## src/rtl/seq_div_pkg.sv

```systemverilog
// seq_div_pkg: shared state encoding, datapath width and ALU code for the sequential divider.
package seq_div_pkg;
  localparam int DIV_WIDTH = 32;
  localparam logic [4:0] ALU_DIV = 5'b01111;
  typedef enum logic [1:0] {IDLE = 2'd0, CALC = 2'd1, FIX = 2'd2, DONE = 2'd3} state_e;
endpackage

```

## src/rtl/div_restore_step.sv

```systemverilog
// div_restore_step: one combinational restoring-division step on the {rem,quo} pair.
module div_restore_step #(
  parameter int WIDTH = 32
) (
  input  logic [WIDTH-1:0] rem_i,
  input  logic [WIDTH-1:0] quo_i,
  input  logic [WIDTH-1:0] dvs_i,
  output logic [WIDTH-1:0] rem_o,
  output logic [WIDTH-1:0] quo_o
);
  logic [WIDTH:0] sh, diff;
  logic ge;
  // rem < dvs, so the shifted value needs one extra bit and the difference never underflows past it
  assign sh = {rem_i, quo_i[WIDTH-1]};
  assign diff = sh - {1'b0, dvs_i};
  assign ge = ~diff[WIDTH];
  assign rem_o = ge ? diff[WIDTH-1:0] : sh[WIDTH-1:0];
  assign quo_o = {quo_i[WIDTH-2:0], ge};
endmodule

```

## src/rtl/seq_div_unit.sv

```systemverilog
// seq_div_unit: multi-cycle signed restoring divider, Y/bus in, quotient->ZLo, remainder->ZHi.
// Define SEQ_DIV_UNSIGNED_EN to add the div_unsigned input (DIVU semantics).
module seq_div_unit
  import seq_div_pkg::*;
#(
  parameter int WIDTH = DIV_WIDTH,
  parameter int CNT_W = 6
) (
  input  logic             clock,
  input  logic             clear,
  input  logic             start,
  input  logic [WIDTH-1:0] dividend,
  input  logic [WIDTH-1:0] divisor,
`ifdef SEQ_DIV_UNSIGNED_EN
  input  logic             div_unsigned,
`endif
  output logic             busy,
  output logic             done,
  output logic             div_by_zero,
  output logic [WIDTH-1:0] quotient,
  output logic [WIDTH-1:0] remainder
);
  state_e state_q, state_d;
  logic [CNT_W-1:0] cnt_q, cnt_d;
  logic [WIDTH-1:0] rem_q, rem_d, quo_q, quo_d, dvs_q, dvs_d;
  logic [WIDTH-1:0] quot_q, quot_d, remo_q, remo_d;
  logic sq_q, sq_d, sr_q, sr_d, dbz_q, dbz_d;
  logic [WIDTH-1:0] step_rem, step_quo;
  logic uns, neg_a, neg_b;
  div_restore_step #(.WIDTH(WIDTH)) u_step (
    .rem_i(rem_q), .quo_i(quo_q), .dvs_i(dvs_q), .rem_o(step_rem), .quo_o(step_quo)
  );
`ifdef SEQ_DIV_UNSIGNED_EN
  assign uns = div_unsigned;
`else
  assign uns = 1'b0;
`endif
  assign neg_a = dividend[WIDTH-1] & ~uns;
  assign neg_b = divisor[WIDTH-1] & ~uns;
  always_comb begin
    state_d = state_q;
    cnt_d = cnt_q;
    rem_d = rem_q;
    quo_d = quo_q;
    dvs_d = dvs_q;
    sq_d = sq_q;
    sr_d = sr_q;
    dbz_d = dbz_q;
    quot_d = quot_q;
    remo_d = remo_q;
    unique case (state_q)
      IDLE: if (start) begin
        if (divisor == '0) begin
          state_d = DONE;
          quot_d = '1;
          remo_d = dividend;
          dbz_d = 1'b1;
        end else begin
          state_d = CALC;
          cnt_d = '0;
          rem_d = '0;
          quo_d = neg_a ? -dividend : dividend;
          dvs_d = neg_b ? -divisor : divisor;
          sq_d = neg_a ^ neg_b;
          sr_d = neg_a;
        end
      end
      CALC: begin
        rem_d = step_rem;
        quo_d = step_quo;
        cnt_d = cnt_q + 1'b1;
        state_d = (cnt_q == CNT_W'(WIDTH - 1)) ? FIX : CALC;
      end
      FIX: begin
        quot_d = sq_q ? -quo_q : quo_q;
        remo_d = sr_q ? -rem_q : rem_q;
        dbz_d = 1'b0;
        state_d = DONE;
      end
      default: state_d = IDLE;
    endcase
  end
  always_ff @(posedge clock) begin
    if (clear) begin
      state_q <= IDLE;
      cnt_q <= '0;
      rem_q <= '0;
      quo_q <= '0;
      dvs_q <= '0;
      sq_q <= 1'b0;
      sr_q <= 1'b0;
      dbz_q <= 1'b0;
      quot_q <= '0;
      remo_q <= '0;
    end else begin
      state_q <= state_d;
      cnt_q <= cnt_d;
      rem_q <= rem_d;
      quo_q <= quo_d;
      dvs_q <= dvs_d;
      sq_q <= sq_d;
      sr_q <= sr_d;
      dbz_q <= dbz_d;
      quot_q <= quot_d;
      remo_q <= remo_d;
    end
  end
  assign busy = (state_q == CALC) || (state_q == FIX);
  assign done = state_q == DONE;
  assign div_by_zero = dbz_q;
  assign quotient = quot_q;
  assign remainder = remo_q;
endmodule

```

## config.mk

```make
export PLATFORM = asap7
export DESIGN_NAME = seq_div_unit
export DESIGN_NICKNAME = d
export VERILOG_FILES = /design/src/rtl/seq_div_pkg.sv /design/src/rtl/div_restore_step.sv /design/src/rtl/seq_div_unit.sv
export SDC_FILE = /design/constraint.sdc
export NUM_CORES = 1
export LEC_CHECK = 0
export BUFFER_PORTS_ARGS = -buffer_cell BUFx2_ASAP7_75t_R
export CAP_MARGIN = 25
export CORE_MARGIN = 0.5
export CORE_UTILIZATION = 66
export CORNER = TC
export CTS_CLUSTER_DIAMETER = 20
export DETAILED_ROUTE_END_ITERATION = 10
export PLACE_DENSITY = 0.87
export SYNTH_ARGS = -nofsm -noshare
export SYNTH_HDL_FRONTEND = slang
export SYNTH_SLANG_ARGS = --single-unit
```

## constraint.sdc

```tcl
# times in ps, capacitances in fF
create_clock -name clock -period 1080 [get_ports clock]
set_input_delay 162 -clock clock [delete_from_list [all_inputs] [get_ports clock]]
set_output_delay 162 -clock clock [all_outputs]
set_load 5 [all_outputs]
```

---- Word level (Yosys, flattened, before mapping) ----
Index checks and enable logic that the tools add are counted.
operators by class
  $mul .................................... 0
  bitwise logic cells ..................... 3
  eq/ne operators ......................... 7
  order comparisons ....................... 0
  shift-type cells ........................ 0
  multiplexer cells ....................... 27
  divide/modulo/power cells ............... 0
  reductions and logical operators ........ 8
  add/subtract/negate cells ............... 6
operator list
  kind                                                 count
  2-to-1 mux 32 bit                                    13
  case mux 32 bit (2 select lines)                     4
  negation 32 bit                                      4
  subtractor 33 x 32 -> 33 bit                         1
  zero test 32 bit                                     1
  2-to-1 mux 6 bit                                     2
  case mux 6 bit (2 select lines)                      1
  AND reduction 3 bit                                  3
  adder 6 x 1 -> 6 bit, second input constant          1
  equality test 6 x 5 -> 1 bit, second input constant  1
  2-to-1 mux 2 bit                                     3
  inequality test 2 bit, second input constant         3
  case mux 2 bit (3 select lines)                      1
  equality test 2 bit, second input constant           2
  nonzero test 2 bit                                   2
  equality test 2 x 1 -> 1 bit, second input constant  1
  zero test 2 bit                                      1
  2-to-1 mux 1 bit                                     2
  NOT 1 bit                                            2
  case mux 1 bit (2 select lines)                      1
  logical OR 1 bit                                     1
  bitwise XOR 1 bit                                    1
word-level totals
  bits in latches ......................... 0
  memory bits (writable) .................. 0
  output and inout bits ................... 67
  bits in read-only memories .............. 0
  memories kept ........................... 0
  register bits ........................... 171
  logic and storage cells ................. 61

---- Depth between registers and ports, before layout ----
Gate-level depths: netlist (run 1).
  depth after elaboration ................. 5
  gate-level depth with buffers ........... 14
  mapped depth without buffers ............ 13

---- By module ----
A second synthesis (run 1) with hierarchy kept.
second synthesis, totals
  cell total of the unflattened synthesis .. 1757
  area, all modules ....................... 210.010 um^2
by module, submodules not included
  module            cells an instance  area an instance (um^2)  instances  seq. area each (um^2)
  seq_div_unit      1272               157.770                  1          49.864
  div_restore_step  485                52.240                   1          0.000

---- Worst setup path after synthesis (run 1) ----
Ideal clock, no wire load.
  kind .................................... input port to flip-flop
  start point ............................. input port divisor[4]
  end point ............................... register rem_q[20]
  stages on the path ...................... 12
  arrival ................................. 596.6 ps
  library setup time ...................... 20.6 ps
  data required time ...................... 1059.4 ps
  buffers on the path ..................... 3
  setup slack ............................. 462.8 ps
  cell sequence ........................... OR5x1 -> OR5x1 -> OR4x1 -> OR3x1 -> OR5x1 -> BUFx3 -> AND2x2 -> OAI21x1 -> AND2x2 -> BUFx6f -> BUFx6f -> AO32x1
between the ends
  longest elaborated chain between the ends .. 3
ends and longest elaborated chain
  what                                    line                source
  start, declared                         seq_div_unit.sv:13  input logic [WIDTH-1:0] divisor,
  zero test 32 bit                        seq_div_unit.sv:53  if (divisor == '0) begin
  inequality test 2 bit (no source line)  --
  AND reduction 3 bit (no source line)    --
  end signal, assigned                    seq_div_unit.sv:98  rem_q <= rem_d;
  end, declared                           seq_div_unit.sv:25  logic [WIDTH-1:0] rem_q, rem_d, quo_q, quo_d, dvs_q, dvs_d;
No other way between the ends.
A chain may end at the register's enable or synchronous reset.

---- Final worst setup path (run 1) ----
  start point ............................. input port divisor[3]
  end point ............................... register remo_q[1] (netlist: remainder[1])
between the ends
  longest elaborated chain between the ends .. 3
ends and longest elaborated chain
  what                                    line                 source
  zero test 32 bit                        seq_div_unit.sv:53
  inequality test 2 bit (no source line)  --
  AND reduction 3 bit (no source line)    --
  end signal, assigned                    seq_div_unit.sv:105  remo_q <= remo_d;
  end, declared                           seq_div_unit.sv:26   logic [WIDTH-1:0] quot_q, quot_d, remo_q, remo_d;
No other way between the ends.

==> results of run 1 <==
## logic make-up after synthesis
logic type / Yosys count / share of synthesized area, %
adder cells (fa/ha/maj): 19 / 1.33
AND/OR/NAND/NOR: 455 / 21.2
XOR/XNOR: 179 / 14.8
buffers and inverters: 264 / 7.77
flip-flops: 171 / 25.8
AO/OA/AOI/OAI: 469 / 29.0
## final timing paths
check	from	to	slack (ps)	depth (start not counted)
hold reg to reg	quo_q[4]$_SDFFE_PP0P_	quo_q[4]$_SDFFE_PP0P_	69	1
setup / recovery	divisor[3]	remainder[1]$_SDFFE_PP0P_	371	12
hold / removal	quo_q[4]$_SDFFE_PP0P_	quo_q[4]$_SDFFE_PP0P_	69	1
setup reg to reg	quo_q[31]$_SDFFE_PP0P_	rem_q[22]$_SDFFE_PP0P_	491	12
## state kept, by name, indices dropped and copies added (netlist names)
register and flops:
sq_q 1, quotient 32, dvs_q 32, div_by_zero 1
rem_q 32, remainder 32, quo_q 32, cnt_q 6
state_q 2, sr_q 1
## synthesized netlist by cell type (all sizes together) (31+ instances only)
| master | number |
|---|---|
| AND2 | 77 |
| AND3 | 59 |
| AOI211 | 48 |
| AO21 | 110 |
| NAND2 | 121 |
| OA211 | 133 |
| NOR2 | 35 |
| AO32 | 35 |
| XNOR2 | 142 |
| OAI21 | 31 |
| DFFHQN | 171 |
| XOR2 | 37 |
| OR3 | 86 |
| BUF | 113 |
| OA21 | 57 |
| INV | 151 |
## placed cells by master (no fill, tap or decap), types with 28 or more instances in the layout
cell      Yosys  final
DFFHQNx1    171    171
INVx1       151    150
XNOR2x2     142    142
BUFx2       108    134
OA211x2     133    133
NAND2x1     121    121
AO21x1      110    110
OR3x1        86     86
AND2x2       77     77
AND3x1       59     59
OA21x2       57     57
AOI211x1     48     48
XOR2x2       37     37
NOR2x1       35     35
AO32x1       35     35
OAI21x1      31     31
OR2x2        28     28
## layer usage
metal  routed length (um)  global-route usage (%)  up-vias
M1                      -                       -     5558
M2                   1370                    32.9     7705
M3                   1930                    30.0      942
M4                    405                    1.92       94
M5                     76                    2.51        0
M6                      0                       0        0
M7                      0                       0        -
## stage by stage
stage	instances	setup slack, ps	utilization, %
detailed placement	1712	294	68.6
floorplan	1557	463	-
CTS	1744	382	71.1
finish	1744	371	71.1
global route	1744	361	71.1
global placement	1712	302	68.6
## layout make-up
type / instances / area (sq um)
clock buffer: 22 / 4.87
clock inverter: 10 / 2.45
fill: 1416 / 83.8
inverter: 151 / 6.62
multi-input combinational: 1122 / 129
sequential: 171 / 49.9
tap: 126 / 3.67
timing repair buffer: 142 / 10.5
## critical path: stages
cell,delay [ps]
BUFx2,19
OR5x1,58
OR5x1,65
OR4x1,54
OR3x1,45
OR5x1,108
INVx1,25
AND3x1,27
BUFx3,89
AND2x2,47
AO21x1,17
OA211x2,25
## power by group through the flow
stage	combinational [mW]	clock (mW)	sequential (mW)
6_report	0.174	0.185	0.216
5_1_grt	0.181	0.190	0.216
4_1_cts	0.173	0.185	0.216
3_5_place_dp	0.173	0	0.223
3_3_place_gp	0.170	0	0.222
2_1_floorplan	0.160	0	0.216
==> impl_metrics.json, run 1 <==
{
  "numCtsBuffers": 17,
  "worstSkewPairLatency_ps": 89,
  "netSwitchingFraction_pct": 31.3,
  "clock_sinks": 171,
  "yosysSeqAreaShare_pct": 25.8,
  "wl_um": 3790,
  "cts.repair.resized": 0,
  "seqPwrFrac_pct": 37.5,
  "synthToLayoutAreaGrowth_pct": 6.75,
  "fin_nets": 1673,
  "totalPowerFinal_mw": 0.576,
  "cts_tree": "built",
  "maxCapViolations": 0,
  "die_x_um": 18.1,
  "first_global_vias": 12882,
  "cp-start-kind": "input pin",
  "worstMarginPinSlew_ps": 243,
  "rows": 63,
  "vdd_drop_max_uv": 1150,
  "syn-num-nets": 1625,
  "drive_gt1_share_pct": 42.4,
  "grt_pass1_wl_um": 6040,
  "critical_path_peak_fanout": 79,
  "yosys-top-cells-area": "DFFHQNx1 (26%), XNOR2x2 (12%), OA211x2 (8.0%), NAND2x1 (5.5%), AO21x1 (5.0%)",
  "tns_ps": 0,
  "synth_async_sr_flop_share_pct": 0,
  "setup_viol": 0,
  "cts.clk_slew.worst_paths_ps": 19,
  "synth_top_flop_cell": "DFFHQNx1",
  "cts_buffer_depth": 2,
  "gp_congestion": 0.607,
  "synth_area_leader_cell": "DFFHQNx1",
  "syn_avg_cell_area_sq_um": 0.124,
  "rsz0062_at_grt": "no",
  "htreeDepth": 4,
  "period_needed_ps": 709,
  "relSlewSlack_pct": 24.1,
  "leakagePower_nw": 196,
  "synthesis.area_sq_um": 193,
  "whs_ps": 68.7,
  "p_sw_mw": 0.180,
  "placed_area_sq_um": 199,
  "internal_power_mw": 0.395,
  "postRouteAntennaNets": 0,
  "hold_viol": 0,
  "synth_top_cell_area_share_pct": 25.8,
  "yosysWarnings": 1,
  "drt_pass1_iterations": 4,
  "start_util_pct": 66.6,
  "pwr-share-comb_pct": 30.3,
  "ys_ff_latch": 171,
  "dp_hpwl_um": 2800,
  "post_drt_wl_per_cell_um": 2.17,
  "ctsHoldBuffers": 0,
  "hp-class": "reg -> reg",
  "yosysUniqueCellTypes": 36,
  "vias": 14299,
  "fin_area_sq_um": 206,
  "port_buffers": 133,
  "die_area_sq_um": 328,
  "drc": 0,
  "cp.arrival_ps": 777,
  "synth_cells": 1557,
  "die_y_um": 18.1,
  "finClkSkew_ps": 7.98,
  "postCtsSetupBuffers": 0,
  "status": "finished clean",
  "drt-initial-drc-count": 363,
  "core-area_sq_um": 290,
  "endpoint_kind": "flop",
  "power_frac_clock_pct": 32.2,
  "worstPathRequired_ps": 1148,
  "track_usage_pct": 13.9,
  "antenna_cells": 0,
  "io_pins": 134,
  "worstSetupPathType": "in -> reg",
  "cts_root_buf": "BUFx4",
  "grt_start_max_net_pins": 80,
  "p_per_area_nw_per_um2": 2790,
  "max_freq_mhz": 1410,
  "vias_per_cell": 8.20,
  "grt_overflow": 0,
  "finalCritPeriodShare_pct": 65.6,
  "final-max-slew-violation-count": 0
}
No activity file was read; power rests on OpenSTA's default activity.
==> run 2: changes to the inputs <==
--- a/config.mk
+++ b/config.mk
@@ -5,14 +5,15 @@
 export SDC_FILE = /design/constraint.sdc
 export NUM_CORES = 1
 export LEC_CHECK = 0
+export ABC_AREA = 1
 export BUFFER_PORTS_ARGS = -buffer_cell BUFx2_ASAP7_75t_R
 export CAP_MARGIN = 25
 export CORE_MARGIN = 0.5
-export CORE_UTILIZATION = 66
+export CORE_UTILIZATION = 56
 export CORNER = TC
 export CTS_CLUSTER_DIAMETER = 20
 export DETAILED_ROUTE_END_ITERATION = 10
-export PLACE_DENSITY = 0.87
+export PLACE_DENSITY = 0.78
 export SYNTH_ARGS = -nofsm -noshare
 export SYNTH_HDL_FRONTEND = slang
 export SYNTH_SLANG_ARGS = --single-unit
==> constraint.sdc (replaced) <==
# times in ps, capacitances in fF
create_clock -name clock -period 600 [get_ports clock]
set_input_delay 90 -clock clock [delete_from_list [all_inputs] [get_ports clock]]
set_output_delay 90 -clock clock [all_outputs]
set_load 5 [all_outputs]
==> impl_metrics.json, run 2 <==
{
  "die_y_um": 20.8,
  "finClkSkew_ps": 7.12,
  "fin_area_sq_um": 233,
  "yosys-top-cells-count": "INVx1 (273), NOR2x1 (204), NAND2x1 (197), AOI21x1 (196), DFFHQNx1 (171)",
  "grt_overflow": 0,
  "status": "finished clean",
  "setup_viol": 0,
  "cts.repair.resized": 0,
  "synth_top_flop_cell": "DFFHQNx1",
  "vias": 15492,
  "rsz0062_at_grt": "no",
  "yosysSeqAreaShare_pct": 22.8,
  "ctsHoldBuffers": 0,
  "fillers": 2074,
  "worstMarginPinSlew_ps": 261,
  "grt_pass1_wl_um": 6820,
  "synth_area_leader_cell": "DFFHQNx1",
  "rows": 73,
  "cp-start-kind": "flop",
  "yosysUniqueCellTypes": 41,
  "worstSkewPairLatency_ps": 90,
  "yosysMostFrequentCell": "INVx1",
  "maxCapViolations": 0,
  "first_global_vias": 14454,
  "yosys-top-cells-area": "DFFHQNx1 (23%), AOI21x1 (10%), NOR2x1 (8.2%), OAI21x1 (8.1%), NAND2x1 (7.9%)",
  "track_usage_pct": 12.0,
  "ys_ff_latch": 171,
  "period_needed_ps": 495,
  "wl_um": 4230,
  "postRouteAntennaNets": 0,
  "critical-path-top-delay-family": "buffers and inverters",
  "min_path_cells": 3,
  "htreeDepth": 4,
  "r2r_start": "rem_q[0]$_SDFFE_PP0P_",
  "post_drt_wl_per_cell_um": 1.96,
  "path_cells": "INVx1 -> NOR2x1 -> INVx2 -> NAND2x1 -> BUFx2",
  "synthToLayoutAreaGrowth_pct": 6.52,
  "cts_tree": "built",
  "vias_per_cell": 7.18,
  "synth_cells": 1930,
  "die_area_sq_um": 431,
  "die_x_um": 20.8,
  "timing.critical_path.from": "state_q[1]$_SDFFE_PP0P_",
  "drt-initial-drc-count": 232,
  "drc": 0,
  "io_pins": 134,
  "fin_ws_ps": 105,
  "worstPathRequired_ps": 510,
  "cts_buffer_depth": 2,
  "tns_ps": 0,
  "yosysWarnings": 1,
  "final-max-slew-violation-count": 0,
  "start_util_pct": 56.3,
  "hold_start": "dividend[4]",
  "worst-path-stages": 5,
  "drive_gt1_share_pct": 25.1,
  "layout_common_cells": "INVx1 (271), NOR2x1 (204), NAND2x1 (197)",
  "endpoint_kind": "output port",
  "p_per_area_nw_per_um2": 11000,
  "synth_async_sr_flop_share_pct": 0,
  "hp-class": "in -> reg",
  "port_buffers": 133,
  "cts.clk_slew.worst_paths_ps": 22,
  "critical_path_peak_fanout": 33,
  "syn-num-nets": 1998,
  "core-area_sq_um": 388,
  "syn_avg_cell_area_sq_um": 0.113,
  "worstSetupPathType": "reg -> out",
  "drt_pass1_iterations": 5,
  "leakagePower_nw": 201,
  "placed_area_sq_um": 227,
  "rr_worst_depth": 14,
  "place_ws_ps": 130,
  "fin_nets": 2068,
  "crit_buf_inv": 3,
  "numCtsBuffers": 17,
  "postCtsSetupBuffers": 0,
  "vdd_drop_max_uv": 8650,
  "critPathSlowestCell": "DFFHQNx1",
  "hold_viol": 0,
  "synth_top_cell_area_share_pct": 22.8,
  "critical_path.max_stage_delay_ps": 118,
  "gp_congestion": 0.589,
  "cp.arrival_ps": 405,
  "final_common_cell": "INVx1",
  "relSlewSlack_pct": 18.5,
  "cts_root_buf": "BUFx4",
  "synthesis.area_sq_um": 219,
  "max_freq_mhz": 2020,
  "clock_sinks": 171,
  "grt_start_max_net_pins": 71,
  "antenna_cells": 0,
  "dp_hpwl_um": 3360,
  "finalCritPeriodShare_pct": 82.5
}
==> run 2: changes by cell type in the layout (fill, tap and decap cells not counted), sizes merged, moves of 109 or more <==
| cell | change |
|---|---|
| AOI21 | +179 |
| NOR2 | +174 |
| OAI21 | +121 |
| XNOR2 | -109 |
| OA211 | -124 |
| INV | +132 |
==> run 2: final cells by class <==
cell class | instances | area, sq um | share of cell area (%)
timing repair buffer | 151 | 11.8 | 5.05
sequential | 171 | 49.9 | 21.4
inverter | 279 | 12.3 | 5.29
clock buffer | 18 | 3.48 | 1.50
tap | 146 | 4.26 | 1.83
multi-input combinational | 1380 | 148 | 63.7
clock inverter | 14 | 2.93 | 1.26
==> run 2: per-layer routing <==
metal	wire length, um	part of all wire [%]	global-route usage [%]	vias to the layer above
M4	333	7.9	2.04	72
M3	2180	52	25.9	685
M1	-	-	-	6355
M6	0	0	0	0
M5	54	1.3	1.68	0
M2	1660	39	28.4	8380
M7	0	0	0	-
==> run 2: worst register-to-register path, stage by stage (launching register included) <==
cell      delay (ps)
DFFHQNx1          80
INVx1             42
FAx1              43
INVx1             24
NAND3x1           29
AOI21x1           18
NAND2x1           16
AOI21x1           15
OAI21x1           24
NAND3x1           31
NAND2x2           43
BUFx6f            41
NOR2x1            34
OAI21x1           20
AOI21x1           13
==> run 2: power breakdown <==
group | internal [mW] | total (mW) | leakage [nW] | switching, mW
Combinational | 0.687 | 1.78 | 155 | 1.09
Clock | 0.138 | 0.295 | 7.48 | 0.157
Sequential | 0.417 | 0.502 | 38.1 | 0.0846
==> run 2: final timing paths <==
kind                               endpoint  slack, ps
setup / recovery                       busy        105
hold / removal    remainder[4]$_SDFFE_PP0P_         24
hold reg to reg   quotient[24]$_SDFFE_PP0P_         53
setup reg to reg     rem_q[23]$_SDFFE_PP0P_        115
==> run 2: metrics by stage <==
step | hold WS (ps) | instances | power [mW] | util (%)
global route | 19.5 | 2159 | 2.67 | 60.0
floorplan | 51.3 | 1930 | 2.15 | -
detailed placement | 53.3 | 2127 | 2.29 | 58.3
global placement | 52.6 | 2127 | 2.26 | 58.3
finish | 23.8 | 2159 | 2.57 | 60.0
CTS | 21.1 | 2159 | 2.57 | 60.0
==> run 2: logic make-up (layout without fill, tap and decap cells) <==
| group | count (synthesis) | in the layout | share of synthesized area [%] |
|---|---|---|---|
| buffers and inverters | 379 | 462 | 9.37 |
| DFF | 171 | 171 | 22.8 |
| and+or+nand+nor | 669 | 669 | 29.1 |
| xor gates and xnor gates | 110 | 110 | 8.10 |
| adders and majority gates | 4 | 4 | 0.273 |
| AOI/OAI and AO/OA | 597 | 597 | 30.4 |
==> run 3: changes to the inputs <==
--- a/config.mk
+++ b/config.mk
@@ -5,15 +5,15 @@
 export SDC_FILE = /design/constraint.sdc
 export NUM_CORES = 1
 export LEC_CHECK = 0
-export ABC_AREA = 1
+export ABC_AREA = 0
 export BUFFER_PORTS_ARGS = -buffer_cell BUFx2_ASAP7_75t_R
 export CAP_MARGIN = 25
 export CORE_MARGIN = 0.5
-export CORE_UTILIZATION = 56
+export CORE_UTILIZATION = 55
 export CORNER = TC
 export CTS_CLUSTER_DIAMETER = 20
 export DETAILED_ROUTE_END_ITERATION = 10
-export PLACE_DENSITY = 0.78
+export PLACE_DENSITY = 0.77
 export SYNTH_ARGS = -nofsm -noshare
 export SYNTH_HDL_FRONTEND = slang
 export SYNTH_SLANG_ARGS = --single-unit
==> constraint.sdc (replaced) <==
# times in ps, capacitances in fF
create_clock -name clock -period 440 [get_ports clock]
set_input_delay 66 -clock clock [delete_from_list [all_inputs] [get_ports clock]]
set_output_delay 66 -clock clock [all_outputs]
set_load 5 [all_outputs]
==> impl_metrics.json, run 3 (synthesis gave the netlist of run 1 again) <==
{
  "drive_gt1_share_pct": 48.0,
  "placed_area_sq_um": 214,
  "fin_nets": 1836,
  "pwr-share-comb_pct": 34.7,
  "htreeDepth": 4,
  "numCtsBuffers": 17,
  "drt-initial-drc-count": 405,
  "post_drt_wl_per_cell_um": 2.36,
  "wl_um": 4530,
  "grt_pass1_wl_um": 7010,
  "min_to": "remainder[13]$_SDFFE_PP0P_",
  "reg2reg_slack_ps": -10,
  "netSwitchingFraction_pct": 32.8,
  "setup_viol": 23,
  "dp_hpwl_um": 3450,
  "worstSetupPathType": "reg -> reg",
  "seqPwrFrac_pct": 35.6,
  "synthToLayoutAreaGrowth_pct": 15.2,
  "layout_common_cells": "DFFHQNx1 (171), INVx1 (150), BUFx3 (147)",
  "drt_pass1_iterations": 4,
  "finalCritPeriodShare_pct": 102,
  "fillers": 1810,
  "vdd_drop_max_uv": 3490,
  "rr_worst_depth": 14,
  "timing.rr.end": "rem_q[27]$_SDFFE_PP0P_",
  "status": "complete, but fails checks",
  "grt_start_max_net_pins": 82,
  "rsz0062_at_grt": "yes",
  "maxCapViolations": 0,
  "power_frac_clock_pct": 29.7,
  "critical_path.max_stage_delay_ps": 56,
  "hold_viol": 0,
  "clock_sinks": 171,
  "postRouteAntennaNets": 0,
  "fin_ws_ps": -9.67,
  "worstSkewPairLatency_ps": 89,
  "p_sw_mw": 0.477,
  "vias": 15420,
  "fin_area_sq_um": 223,
  "wl_m2_um": 1670,
  "antenna_cells": 0,
  "finClkSkew_ps": 7.53,
  "worstPathRequired_ps": 521,
  "cts_root_buf": "BUFx4",
  "r2r_start": "dvs_q[0]$_SDFFE_PP0P_",
  "die_area_sq_um": 390,
  "internal_power_mw": 0.977,
  "port_buffers": 133,
  "die_y_um": 19.8,
  "leakagePower_nw": 227,
  "period_needed_ps": 450,
  "drc": 0,
  "critical-path-top-delay-family": "compound AO/OA/AOI/OAI gates",
  "m4WireLength_um": 535,
  "vias_per_cell": 8.04,
  "endpoint_kind": "flop",
  "cts.clk_slew.worst_paths_ps": 21,
  "path_cells": "INVx1 -> NAND2x1 -> FAx1 -> INVx1 -> MAJx2 -> AO211x2 -> AND3x4 -> AOI221x1 -> OA21x2 -> OA21x2 -> BUFx6f -> AO32x1 -> OR2x2 -> AO32x1",
  "cts_buffer_depth": 2,
  "cp.arrival_ps": 530,
  "route.m3.wl_um": 2230,
  "gp_congestion": 0.610,
  "die_x_um": 19.8,
  "p_per_area_nw_per_um2": 6530,
  "hold_start": "dividend[13]",
  "start_util_pct": 55.6,
  "tns_ps": -111,
  "max_freq_mhz": 2220,
  "grt_overflow": 0,
  "io_pins": 134,
  "crit_buf_inv": 3,
  "critPathSlowestCell": "DFFHQNx1",
  "hp-class": "in -> reg",
  "critical_path_peak_fanout": 5,
  "track_usage_pct": 14.0,
  "cp-start-kind": "flop",
  "final_common_cell": "DFFHQNx1",
  "violations": "setup timing",
  "core-area_sq_um": 348,
  "cts_tree": "built",
  "first_global_vias": 13764,
  "final-max-slew-violation-count": 0,
  "relSlewSlack_pct": 33.6,
  "rows": 69,
  "worstMarginPinSlew_ps": 212,
  "min_path_cells": 4
}
[run 3: changes by cell type in the layout (fill, tap and decap cells not counted), moves of 36 or more]
cell,change
AOI21x1,-178
AOI211x1,+37
NOR2x1,-169
OR3x1,+67
AO21x1,-36
XNOR2x2,+114
INVx1,-121
OAI21x1,-121
BUFx3,+136
NAND2x1,-77
XOR2x2,-40
OA211x2,+124
[run 3: power by group through the flow]
stage          Clock [mW]  Combinational (mW)  Sequential (mW)
3_3_place_gp            0               0.483            0.533
6_report            0.432               0.505            0.517
5_1_grt             0.446               0.522            0.518
2_1_floorplan           0               0.395            0.531
4_1_cts             0.433               0.500            0.517
3_5_place_dp            0               0.487            0.534
[run 3: layout make-up]
| type | instances | area, sq um | share of cell area (%) |
|---|---|---|---|
| Multi-Input combinational cell | 1123 | 129 | 58.1 |
| Timing Repair Buffer | 304 | 26.0 | 11.7 |
| Clock inverter | 13 | 2.83 | 1.27 |
| Sequential cell | 171 | 49.9 | 22.4 |
| Inverter | 151 | 6.62 | 2.97 |
| Clock buffer | 19 | 4.01 | 1.80 |
| Tap cell | 138 | 4.02 | 1.81 |
[run 3: metal layers]
layer	share of wire [%]	GRT usage, %	up-vias
M1	-	-	5886
M2	37	34.1	8373
M3	49	28.8	1072
M4	12	2.31	89
M5	2.2	2.73	0
M6	0	0	0
M7	0	0	-
[run 3: metrics by stage]
stage / cells / utilization, % / setup slack, ps / hold slack, ps / power, mW
6_report: 1919 / 64.0 / -9.67 / 26.3 / 1.45
5_1_grt: 1919 / 64.0 / -19.8 / 23.2 / 1.49
4_1_cts: 1917 / 63.9 / -7.63 / 23.7 / 1.45
3_5_place_dp: 1874 / 61.5 / -55.1 / 67.1 / 1.02
3_3_place_gp: 1874 / 61.5 / -49.0 / 66.1 / 1.02
2_1_floorplan: 1557 / - / -55.0 / 63.2 / 0.926
[run 3: worst max-delay path by stage]
stage	start	to	slack [ps]	cells after the start
finish	dvs_q[0]$_SDFFE_PP0P_	rem_q[27]$_SDFFE_PP0P_	-10	14
global route	dvs_q[0]$_SDFFE_PP0P_	rem_q[27]$_SDFFE_PP0P_	-20	14
CTS	dvs_q[0]$_SDFFE_PP0P_	rem_q[27]$_SDFFE_PP0P_	-8	14
detailed placement	divisor[9]	remainder[24]$_SDFFE_PP0P_	-55	12
global placement	divisor[9]	remainder[24]$_SDFFE_PP0P_	-49	12
floorplan	divisor[0]	rem_q[20]$_SDFFE_PP0P_	-55	12
[run 3: timing repair]
action	4_1_cts	5_1_grt
hold buffers	0	0
gates resized for setup	11	3
pin swaps	13	15
setup buffers	8	2
gates cloned	4	0
setup endpoints to repair	30	39
[run 3: worst register-to-register path: stages (launching register included)]
cell      delay [ps]
DFFHQNx1          56
INVx1             15
NAND2x1           23
FAx1              25
INVx1             14
MAJx2             26
AO211x2           31
AND3x4            29
AOI221x1          31
OA21x2            39
OA21x2            35
BUFx6f            25
AO32x1            38
OR2x2             26
AO32x1            29
